`src/rtl/hrc_pkg.sv`:
```
// Shared definitions for the reservoir dot-product accumulator path:
// sequencer FSM encoding and the default accumulator latency.
package hrc_pkg;

    typedef enum logic [1:0] {
        IDLE  = 2'd0,
        RUN   = 2'd1,
        DRAIN = 2'd2
    } seq_state_e;

    // Must match the pipeline depth of the acc_term_unit it is paired with.
    localparam int ACC_LAT_DEFAULT = 2;

endpackage

```
`src/rtl/acc_term_sequencer_if.sv`:
```
// Valid/ready term stream feeding the accumulator sequencer.
// master = term source, slave = sequencer.
interface acc_term_sequencer_if #(
    parameter int WIDTH_IN = 16
);
    logic                iTermValid;
    logic [WIDTH_IN-1:0] iTermData;
    logic                iTermNeg;
    logic                iTermZero;
    logic                oTermReady;

    modport master (
        output iTermValid, iTermData, iTermNeg, iTermZero,
        input  oTermReady
    );

    modport slave (
        input  iTermValid, iTermData, iTermNeg, iTermZero,
        output oTermReady
    );
endinterface

```
`src/rtl/acc_term_sequencer.sv`:
```
// Control stage ahead of the dot-product accumulator: runs exactly N terms
// into a freshly initialised accumulator and flags when its output is final.
module acc_term_sequencer
    import hrc_pkg::*;
#(
    parameter int WIDTH_IN  = 16,
    parameter int WIDTH_LEN = 10,
    parameter int ACC_LAT   = ACC_LAT_DEFAULT
) (
    input  logic                 iCLK,
    input  logic                 iRST_n,
    input  logic                 iStart,
    input  logic [WIDTH_LEN-1:0] iLen,
    input  logic                 iAbort,
    output logic                 oBusy,
    acc_term_sequencer_if.slave  term,
    output logic                 oAccInit,
    output logic                 oAccValid,
    output logic                 oAccSub,
    output logic [WIDTH_IN-1:0]  oAccData,
    output logic                 oDone,
    output logic [WIDTH_LEN-1:0] oCount
);

    localparam int                 DRAIN_W    = $clog2(ACC_LAT + 1);
    localparam logic [DRAIN_W-1:0] DRAIN_LOAD = DRAIN_W'(ACC_LAT);

    seq_state_e           state_q, state_d;
    logic [WIDTH_LEN-1:0] count_q, count_d;
    logic                 init_pend_q, init_pend_d;
    logic [DRAIN_W-1:0]   drain_q, drain_d;
    logic                 in_run;
    logic                 consume;

    // Abort wins over a simultaneous handshake, so that term never reaches
    // the accumulator nor the count.
    assign in_run          = (state_q == RUN);
    assign term.oTermReady = in_run;
    assign consume         = term.iTermValid & in_run & ~iAbort;

    assign oAccValid = consume & ~term.iTermZero;
    assign oAccSub   = oAccValid & term.iTermNeg;
    assign oAccData  = oAccValid ? term.iTermData : '0;
    assign oBusy     = (state_q != IDLE);
    assign oCount    = count_q;

    // NOTE: registers use non-blocking assignments so every flop samples
    // pre-edge values regardless of process ordering.
    always_ff @(posedge iCLK or negedge iRST_n) begin
        if (!iRST_n) begin
            state_q     <= IDLE;
            count_q     <= '0;
            init_pend_q <= 1'b0;
            drain_q     <= '0;
        end else begin
            state_q     <= state_d;
            count_q     <= count_d;
            init_pend_q <= init_pend_d;
            drain_q     <= drain_d;
        end
    end

    // NOTE: every output of this block gets a default first, so no path
    // through the case leaves a signal unassigned and infers a latch.
    always_comb begin
        state_d     = state_q;
        count_d     = count_q;
        init_pend_d = init_pend_q;
        drain_d     = drain_q;
        oAccInit    = 1'b0;
        oDone       = 1'b0;

        unique case (state_q)
            IDLE: begin
                if (iStart) begin
                    count_d = iLen;
                    if (iLen == '0) begin
                        // Empty frame: clear the accumulator now and just wait out its latency.
                        oAccInit    = 1'b1;
                        init_pend_d = 1'b0;
                        drain_d     = DRAIN_LOAD;
                        state_d     = DRAIN;
                    end else begin
                        init_pend_d = 1'b1;
                        state_d     = RUN;
                    end
                end
            end
            RUN: begin
                oAccInit = init_pend_q;
                if (consume) begin
                    init_pend_d = 1'b0;
                    count_d     = count_q - 1'b1;
                    if (count_q == WIDTH_LEN'(1)) begin
                        drain_d = DRAIN_LOAD;
                        state_d = DRAIN;
                    end
                end
            end
            DRAIN: begin
                drain_d = drain_q - 1'b1;
                if (drain_q == DRAIN_W'(1)) begin
                    oDone   = 1'b1;
                    state_d = IDLE;
                end
            end
            default: state_d = IDLE;
        endcase

        if (iAbort && (state_q != IDLE)) begin
            state_d     = IDLE;
            count_d     = '0;
            init_pend_d = 1'b0;
            drain_d     = '0;
            oDone       = 1'b0;
        end
    end

endmodule

```
`src/flat_wrapper.sv`:
```
// flat-port wrapper written by rule: the top's interface ports become plain ports
module acc_term_sequencer_flat import hrc_pkg::*;
#(
    parameter int WIDTH_IN  = 16,
    parameter int WIDTH_LEN = 10,
    parameter int ACC_LAT   = ACC_LAT_DEFAULT
)
  (iCLK, iRST_n, iStart, iLen, iAbort, oBusy, oAccInit, oAccValid, oAccSub, oAccData, oDone, oCount, term_iTermValid, term_iTermData, term_iTermNeg, term_iTermZero, term_oTermReady);
  acc_term_sequencer_if #(.WIDTH_IN(WIDTH_IN)) term_i ();
  input  logic iCLK;
  input  logic iRST_n;
  input  logic iStart;
  input  logic [WIDTH_LEN-1:0] iLen;
  input  logic iAbort;
  output logic oBusy;
  output logic oAccInit;
  output logic oAccValid;
  output logic oAccSub;
  output logic [WIDTH_IN-1:0] oAccData;
  output logic oDone;
  output logic [WIDTH_LEN-1:0] oCount;
  input wire logic [$bits(term_i.iTermValid)-1:0] term_iTermValid;
  input wire logic [$bits(term_i.iTermData)-1:0] term_iTermData;
  input wire logic [$bits(term_i.iTermNeg)-1:0] term_iTermNeg;
  input wire logic [$bits(term_i.iTermZero)-1:0] term_iTermZero;
  output wire logic [$bits(term_i.oTermReady)-1:0] term_oTermReady;
  assign term_i.iTermValid = term_iTermValid;
  assign term_i.iTermData = term_iTermData;
  assign term_i.iTermNeg = term_iTermNeg;
  assign term_i.iTermZero = term_iTermZero;
  assign term_oTermReady = term_i.oTermReady;
  acc_term_sequencer #(.WIDTH_IN(WIDTH_IN), .WIDTH_LEN(WIDTH_LEN), .ACC_LAT(ACC_LAT)) u_core (.iCLK(iCLK), .iRST_n(iRST_n), .iStart(iStart), .iLen(iLen), .iAbort(iAbort), .oBusy(oBusy), .term(term_i), .oAccInit(oAccInit), .oAccValid(oAccValid), .oAccSub(oAccSub), .oAccData(oAccData), .oDone(oDone), .oCount(oCount));
endmodule
```
`config.mk`:
```
export PLATFORM = asap7
export DESIGN_NAME = acc_term_sequencer_flat
export DESIGN_NICKNAME = d
export VERILOG_FILES = /design/src/rtl/hrc_pkg.sv /design/src/rtl/acc_term_sequencer_if.sv /design/src/rtl/acc_term_sequencer.sv /design/src/flat_wrapper.sv
export SDC_FILE = /design/constraint.sdc
export NUM_CORES = 1
export LEC_CHECK = 0
export ABC_AREA = 1
export ABC_CLOCK_PERIOD_IN_PS = 350
export BUFFER_PORTS_ARGS = -buffer_cell BUFx2_ASAP7_75t_R
export CAP_MARGIN = 20
export CORE_AREA = 1 1 6.8 11.3
export CORNER = TC
export CTS_BUF_LIST = BUFx8_ASAP7_75t_R
export CTS_CLUSTER_DIAMETER = 8
export CTS_CLUSTER_SIZE = 8
export DETAILED_ROUTE_END_ITERATION = 8
export DIE_AREA = 0 0 7.8 12.3
export PLACE_DENSITY = 0.65
export SKIP_CTS_REPAIR_TIMING = 1
export SLEW_MARGIN = 5
export SYNTH_ARGS = -nofsm -noshare
export SYNTH_HDL_FRONTEND = slang
export SYNTH_SLANG_ARGS = --single-unit
```
`constraint.sdc`:
```
# times in ps, capacitances in fF
create_clock -name iCLK -period 350 [get_ports iCLK]
set_clock_uncertainty 10 [all_clocks]
set_input_delay 35 -clock iCLK [delete_from_list [all_inputs] [get_ports iCLK]]
set_output_delay 35 -clock iCLK [all_outputs]
set_load 1 [all_outputs]
```
==> flow_summary.ini, run 1 <==
[status]
status = finished clean

[global_routing]
grt_usage = 0.0713
grt_max_degree = 19
overflow = 0
globalRoutem2Util = 0.125
gr-usage-m3 = 0.167
grt_pass1_wl_um = 855
grt_pass1_vias = 1852
grtUsagem4 = 0.0191
top_usage_layer = M3

[min_path]
holdCritPathClass = primary input to asynchronous set/reset pin

[clocking]
cts.path.max_buffers = 2
cts_buffers = 3
tritoncts = done
clock-sinks = 15
root_buffer = BUFx8
clk_pin_slew_ps = 14
insertion_delay_ps = 44
h-tree-depth = 1

[setup_path]
path_max_fanout = 18
critPathRequiredTime_ps = 305
worstSetupEndpointType = output pin
worst-setup-path-type = flip-flop to output pin
max_stage_delay_ps = 87
r2r_slack_ps = 52
crit_slowest_cell = DFFASRHQNx1
startpoint_type = flip-flop
crit_chain = NOR2x2, NAND2x2, OR3x1, INVx3, AND2x2, BUFx2
worstPathArrival_ps = 288

[sta]
tightestPinTransition_ps = 89.5
finalHoldViolCount = 0
min_period_ps = 333
fmax_mhz = 3000
timing.final.crit_share = 0.953
maxSlewHeadroom = 0.720
fin_tns_setup_ps = 0
slew_violations = 0
rsz0062_at_grt = false
finalSetupViolCount = 0

[logic_synthesis]
ys_seq_area_frac = 0.245
yosysTopAreaCell = DFFASRHQNx1
synthCells = 190
synth_area_per_cell_um2 = 0.122
synth_cell_types = 28
synthTopCellsByArea = DFFASRHQNx1 25%, NAND2x1 11%, OAI21x1 8.5%
synthesis.area_um2 = 23.2
synth_warnings = 1
synth_seq_cells = 15
synth_top_area_frac = 0.245

[layout]
area_growth_syn_to_layout_pct = 32.4
final_layout_size_suffix_gt1_frac = 0.423
final_cells = 346
diodes = 0
nNetsFinal = 306
nFillCells = 353

[placed_design]
place_hpwl_um = 464
place_congestion = 0.498
io_buffers = 64
placed_cells = 341

[route]
drt-pass1-iter-count = 2
ant_nets = 0
detail_route.wirelength_um = 535
wl_per_cell_um = 1.55
routed-via-count = 1856
vias_per_cell = 5.36
drc = 0
drtIter0Drc = 46

[power]
max-vdd-ir-drop_v = 0.00795
p_leak_nw = 23.6
powerDensity_nw_per_um2 = 17900

[floorplanning]
initial_utilization = 0.406
die_area_um2 = 95.9
die_width_um = 7.80
io_pins = 65
core_area_um2 = 57.2
dieHeight_um = 12.3
rows = 37

[flow_run]
timing.max_cap.violations = 0
placed cells by master, fill, tap and decap left out:
cell	instances
INVx5	1
BUFx2	65
DFFASRHQNx1	15
NAND3x1	6
XOR2x2	3
NOR2x2	3
OAI22x1	5
OR3x1	2
INVx2	1
AND2x2	12
OAI21x1	17
BUFx8	3
TIEHIx1	15
XNOR2x2	1
BUFx3	4
AO21x1	7
AND2x4	9
NOR2x1	21
OA21x2	5
OR2x2	1
NAND2x2	4
AND3x1	4
INVx1	26
AOI21x1	8
NAND2x1	30
NOR3x1	1
OR2x6	1
INVx3	2
kinds of logic (layout without fill, tap and decap cells):
| group | Yosys count | in the layout | share of synthesized area |
|---|---|---|---|
| AOI/OAI and AO/OA | 42 | 42 | 0.206 |
| xor gates and xnor gates | 4 | 4 | 0.0277 |
| buffers and inverters | 34 | 102 | 0.0993 |
| DFF | 15 | 15 | 0.245 |
| other | 1 | 15 | 0.00189 |
| and+or+nand+nor | 94 | 94 | 0.420 |
synth_stat cells:
cell type,n
NAND2x1,30
INVx1,25
NOR2x1,21
OAI21x1,17
DFFASRHQNx1,15
AND2x2,12
AND2x4,9
AOI21x1,8
AO21x1,7
NAND3x1,6
OA21x2,5
OAI22x1,5
AND3x1,4
NAND2x2,4
NOR2x2,3
XOR2x2,3
BUFx12f,2
BUFx6f,2
INVx3,2
OR3x1,2
BUFx3,1
INVx2,1
INVx5,1
NOR3x1,1
OR2x2,1
OR2x6,1
TIEHIx1,1
XNOR2x2,1
final timing paths:
check / from / end / depth (start not counted)
min in group iCLK: iLen[2] / u_core.oCount[2]$_DFFE_PN0P_ / 3
worst min-delay path: iRST_n / u_core.oCount[3]$_DFFE_PN0P_ / 2
worst max-delay path: u_core.state_q[0]$_DFFE_PN0P_ / oAccData[0] / 6
worst min register to register: u_core.init_pend_q$_DFFE_PN0P_ / u_core.init_pend_q$_DFFE_PN0P_ / 1
max in group asynchronous: iRST_n / u_core.init_pend_q$_DFFE_PN0P_ / 2
worst max register to register: u_core.state_q[0]$_DFFE_PN0P_ / u_core.state_q[0]$_DFFE_PN0P_ / 8
final cells by class:
class,instances,area [um^2],share of cell area
inverters,29,1.40,0.0456
well taps,74,2.16,0.0702
multi-input cells,140,15.2,0.494
tie cells,15,0.656,0.0214
flip-flops and latches,15,5.69,0.185
clock inverters,1,0.0437,0.00142
repair buffers,69,5.09,0.166
clock buffers,3,0.525,0.0171
sequential cells by signal, summed over array words and instances (netlist names):
register            count
u_core.init_pend_q      1
u_core.state_q          2
u_core.oCount          10
u_core.drain_q          2
per-stage QoR:
| stage | hold slack (ps) | power [mW] | utilization | setup slack, ps | area, um^2 |
|---|---|---|---|---|---|
| final | 2.85 | 0.551 | 0.537 | 16.6 | 30.7 |
| after global routing | 4.58 | 0.576 | 0.537 | 7.69 | 30.7 |
| after CTS | -11.6 | 0.554 | 0.536 | 16.6 | 30.6 |
| after detailed placement | 36.1 | 0.505 | 0.526 | 48.6 | 30.1 |
| after global placement | 36.5 | 0.504 | 0.526 | 51.0 | 30.1 |
| after floorplan | 3.84 | 0.448 | - | 67.5 | 23.8 |
worst max-delay path, delay by kind of cell, from the launching register on:
kind | cells | cell delay, ps
buffers and inverters | 2 | 46
flip-flops | 1 | 87
AND/OR/NAND/NOR | 4 | 108
report_power, final:
part | switching (mW) | leakage (nW) | internal (mW)
registers | 0.0337 | 2.49 | 0.0848
clock network | 0.0188 | 0.742 | 0.0296
logic | 0.230 | 20.4 | 0.153
total | 0.283 | 23.6 | 0.268
per-layer routing:
metal | part of all wire | vias to the layer above | routed length [um]
M3 | 0.56 | 107 | 299
M1 | - | 743 | -
M7 | 0 | - | 0
M2 | 0.29 | 963 | 156
M5 | 0.065 | 0 | 35
M6 | 0 | 0 | 0
M4 | 0.082 | 43 | 44
Power figures use the tool's default switching activity.
==> run 2: changes to the inputs <==
--- a/constraint.sdc
+++ b/constraint.sdc
@@ -5,2 +5,2 @@
 set_output_delay 35 -clock iCLK [all_outputs]
-set_load 1 [all_outputs]
+set_load 5 [all_outputs]
==> flow_summary.ini, run 2 (synthesis gave the netlist of run 1 again) <==
[clocking]
clk_pin_slew_ps = 14
cts_buffers = 3
tritoncts = done
clock-sinks = 15
h-tree-depth = 1
insertion_delay_ps = 44
cts.path.max_buffers = 2
root_buffer = BUFx8

[global_routing]
grt_pass1_wl_um = 843
grt_max_degree = 19
grt_usage = 0.0703
overflow = 0
grt_pass1_vias = 1887

[route]
drt-pass1-iter-count = 2
drc = 0
wl_m4_um = 44
routed-via-count = 1832
vias_per_cell = 5.28
routed.top_layer = M5
ant_nets = 0
wl_m2_um = 156
drtIter0Drc = 23
detail_route.wirelength_um = 526
wl_m3_um = 284
wl_per_cell_um = 1.52

[min_path]
holdCritPathClass = primary input to asynchronous set/reset pin

[sta]
min_period_ps = 332
finalSetupViolCount = 0
rsz0062_at_grt = false
fin_tns_setup_ps = 0
maxSlewHeadroom = 0.721
worst_slack_ps = 18.4
slew_violations = 0
finalHoldViolCount = 0
timing.final.crit_share = 0.947
fmax_mhz = 3020
whs_ps = 3.48
tightestPinTransition_ps = 89.4

[power]
intPower_mw = 0.271
powerDensity_nw_per_um2 = 19200
p_leak_nw = 23.7
combPwrFrac = 0.720
switching_share = 0.542
seqPwrFrac = 0.199
max-vdd-ir-drop_v = 0.00778
clkPwrFrac = 0.081
power_switching_mw = 0.320

[setup_path]
critPathRequiredTime_ps = 305
path_max_fanout = 18
worst-setup-path-type = flip-flop to output pin
worstSetupEndpointType = output pin
worstPathArrival_ps = 287
startpoint_type = flip-flop

[layout]
design_area_um2 = 30.8
nFillCells = 353
multi_input_area_um2 = 15.2
final_layout_size_suffix_gt1_frac = 0.425
diodes = 0
layout_commonest_cell = BUFx2
area_growth_syn_to_layout_pct = 32.8
layout_common_cells = 65 x BUFx2, 30 x NAND2x1, 26 x INVx1
largest_reg_flops = 10
nNetsFinal = 307
seq_area_um2 = 5.69

[floorplanning]
dieHeight_um = 12.3
io_pins = 65
die_area_um2 = 95.9
rows = 37
initial_utilization = 0.406
core_area_um2 = 57.2
die_width_um = 7.80

[placed_design]
place_area_um2 = 30.1
dp_slack_ps = 49.2
place_hpwl_um = 451
io_buffers = 64
place_congestion = 0.506

[status]
status = finished clean

[flow_run]
timing.max_cap.violations = 0
-- run 2: cell count changes in the layout (fill, tap and decap cells not counted) --
cell   before  now
BUFx3       4    5
-- run 2: cell type report --
class                           count  share of cell area
Clock buffer                        3              0.0170
Clock inverter                      1             0.00142
Timing Repair Buffer               70               0.168
Inverter                           29              0.0454
Tap cell                           74              0.0700
Tie cell                           15              0.0213
Sequential cell                    15               0.185
Multi-Input combinational cell    140               0.492
-- run 2: per-stage QoR --
step / util / std cells / total power, mW
2_1_floorplan: - / 204 / 0.487
3_3_place_gp: 0.526 / 341 / 0.542
3_5_place_dp: 0.526 / 341 / 0.543
4_1_cts: 0.536 / 345 / 0.592
5_1_grt: 0.539 / 347 / 0.617
6_report: 0.539 / 347 / 0.591
-- run 2: final timing paths --
check	start	slack (ps)	end	cells past startpoint
hold reg to reg	u_core.init_pend_q$_DFFE_PN0P_	52	u_core.init_pend_q$_DFFE_PN0P_	1
max in group asynchronous	iRST_n	307	u_core.drain_q[1]$_DFFE_PN0P_	2
setup / recovery	u_core.state_q[1]$_DFFE_PN0P_	18	oAccData[1]	7
hold / removal	iRST_n	3	u_core.oCount[3]$_DFFE_PN0P_	2
min in group iCLK	iLen[2]	9	u_core.oCount[2]$_DFFE_PN0P_	3
setup reg to reg	u_core.state_q[0]$_DFFE_PN0P_	45	u_core.state_q[0]$_DFFE_PN0P_	9
-- run 2: critical path: stages, from the launching register on --
cell,delay [ps]
DFFASRHQNx1,72
INVx5,14
NOR2x2,14
NAND2x2,19
OR3x1,37
INVx3,28
AND2x2,29
BUFx2,27
-- run 2: power by group through the flow --
stage / clock (mW) / combinational, mW / sequential, mW
after floorplan: 0 / 0.376 / 0.111
after global placement: 0 / 0.422 / 0.120
after detailed placement: 0 / 0.423 / 0.120
after CTS: 0.0484 / 0.424 / 0.119
after global routing: 0.0501 / 0.447 / 0.120
final: 0.0480 / 0.426 / 0.117
-- run 2: routing by layer --
| metal | vias up | GRT usage |
|---|---|---|
| M1 | 745 | - |
| M2 | 950 | 0.124 |
| M3 | 95 | 0.160 |
| M4 | 42 | 0.0182 |
| M5 | 0 | 0.0359 |
| M6 | 0 | 0 |
| M7 | - | 0 |
==> run 3: changes to the inputs <==
ABC_CLOCK_PERIOD_IN_PS = 310   (was 350)
HOLD_SLACK_MARGIN = 12.0   (was default)
PLACE_DENSITY = default   (was 0.65)
PLACE_DENSITY_LB_ADDON = 0.1   (was default)
clock period = 310 ps   (was 350 ps; I/O delays follow)
==> flow_summary.ini, run 3 (synthesis gave the netlist of run 1 again) <==
[clocking]
cts.path.max_buffers = 2
root_buffer = BUFx8
tritoncts = done
cts_buffers = 3
h-tree-depth = 1
insertion_delay_ps = 44
clk_pin_slew_ps = 14
clock-sinks = 15

[floorplanning]
die_width_um = 7.80
initial_utilization = 0.406
dieHeight_um = 12.3
rows = 37
core_area_um2 = 57.2
io_pins = 65
die_area_um2 = 95.9

[sta]
slew_violations = 0
rsz0062_at_grt = true
fmax_mhz = 3090
worst_slack_ps = -14.1
timing.final.crit_share = 1.05
min_period_ps = 324
maxSlewHeadroom = 0.726
fin_tns_setup_ps = -196
finalHoldViolCount = 0
tightestPinTransition_ps = 87.7
finalSetupViolCount = 17

[power]
powerDensity_nw_per_um2 = 21100
intPower_mw = 0.339
p_leak_nw = 30.5
power_switching_mw = 0.368
combPwrFrac = 0.735
max-vdd-ir-drop_v = 0.00837
switching_share = 0.520
clkPwrFrac = 0.076
seqPwrFrac = 0.189

[layout]
nFillCells = 351
layout_commonest_cell = BUFx2
area_growth_syn_to_layout_pct = 44.8
nNetsFinal = 323
largest_reg_flops = 10
layout_common_cells = 49 x BUFx2, 30 x NAND2x1, 25 x INVx1
final_util = 0.587
diodes = 0
final_layout_size_suffix_gt1_frac = 0.464
design_area_um2 = 33.6
final_cells = 363

[setup_path]
crit_slowest_cell = DFFASRHQNx1
worst-setup-path-type = flip-flop to output pin
crit_chain = INVx5, NOR2x2, NAND2x2, OR3x2, INVx3, AND2x4, BUFx6f
max_stage_delay_ps = 84
worstPathArrival_ps = 283
critPathRequiredTime_ps = 269
path_max_fanout = 5
crit_family = simple AND/OR/NAND/NOR gates
worstSetupEndpointType = output pin
crit_buf_inv = 3
startpoint_type = flip-flop

[route]
ant_nets = 0
routed-via-count = 1856
drt-pass1-iter-count = 2
drtIter0Drc = 30
wl_per_cell_um = 1.49
detail_route.wirelength_um = 541
vias_per_cell = 5.11
drc = 0

[global_routing]
grt_max_degree = 19
grt_usage = 0.0697
grt_pass1_vias = 1852
overflow = 0
grt_pass1_wl_um = 835

[placed_design]
place_congestion = 0.534
io_buffers = 64
placed_cells = 345
place_area_um2 = 30.4
place_hpwl_um = 449

[status]
status = finished, violations left
violations = setup timing

[flow_run]
timing.max_cap.violations = 0

[min_path]
holdCritPathClass = primary input to flip-flop
==> run 3: final timing paths <==
path / startpoint / to / slack (ps) / cells past startpoint
max in group asynchronous: iRST_n / u_core.oCount[9]$_DFFE_PN0P_ / 255 / 3
min in group asynchronous: iRST_n / u_core.drain_q[1]$_DFFE_PN0P_ / 15 / 3
worst max-delay path: u_core.state_q[1]$_DFFE_PN0P_ / oAccData[8] / -14 / 7
worst max register to register: u_core.state_q[1]$_DFFE_PN0P_ / u_core.oCount[7]$_DFFE_PN0P_ / 12 / 9
worst min-delay path: iLen[1] / u_core.oCount[1]$_DFFE_PN0P_ / 14 / 4
worst min register to register: u_core.init_pend_q$_DFFE_PN0P_ / u_core.init_pend_q$_DFFE_PN0P_ / 50 / 1
==> run 3: worst reg2reg max path: stages (launching register included) <==
cell and delay [ps]:
DFFASRHQNx1 85, BUFx3 34, BUFx3 20, AND3x1 18
NOR2x1 17, NOR2x2 26, INVx2 17, BUFx3 28
NAND2x1 16, OAI21x1 9
==> run 3: power by group through the flow <==
stage               combinational, mW  sequential [mW]  clock [mW]
floorplan                       0.424            0.125           0
global placement                0.493            0.135           0
detailed placement              0.493            0.135           0
CTS                             0.494            0.134      0.0550
global route                    0.547            0.137      0.0575
finish                          0.520            0.134      0.0537
==> run 3: final cells by class <==
type / instances / area, um^2 / area share
multi-input cells: 140 / 15.3 / 0.455
repair buffers: 83 / 7.60 / 0.226
flip-flops and latches: 15 / 5.69 / 0.169
well taps: 74 / 2.16 / 0.0642
inverters: 29 / 1.43 / 0.0425
tie cells: 15 / 0.656 / 0.0195
clock buffers: 3 / 0.525 / 0.0156
repair inverters: 3 / 0.204 / 0.00608
clock inverters: 1 / 0.0437 / 0.00130
==> run 3: metrics by stage <==
step	total power [mW]	hold WS, ps	setup slack, ps
floorplan	0.549	-0.163	12.2
global placement	0.628	34.6	18.3
detailed placement	0.628	34.3	15.9
CTS	0.683	-13.7	-32.3
global route	0.742	14.2	-23.1
finish	0.707	14.4	-14.1
==> run 3: per-layer routing <==
metal  routed length (um)  global-route usage  share of wire  up-vias
M1                      -                   -              -      777
M2                    172               0.135           0.32      953
M3                    288               0.150           0.53       93
M4                     49              0.0222          0.091       33
M5                     31              0.0307          0.057        0
M6                      0                   0              0        0
M7                      0                   0              0        -
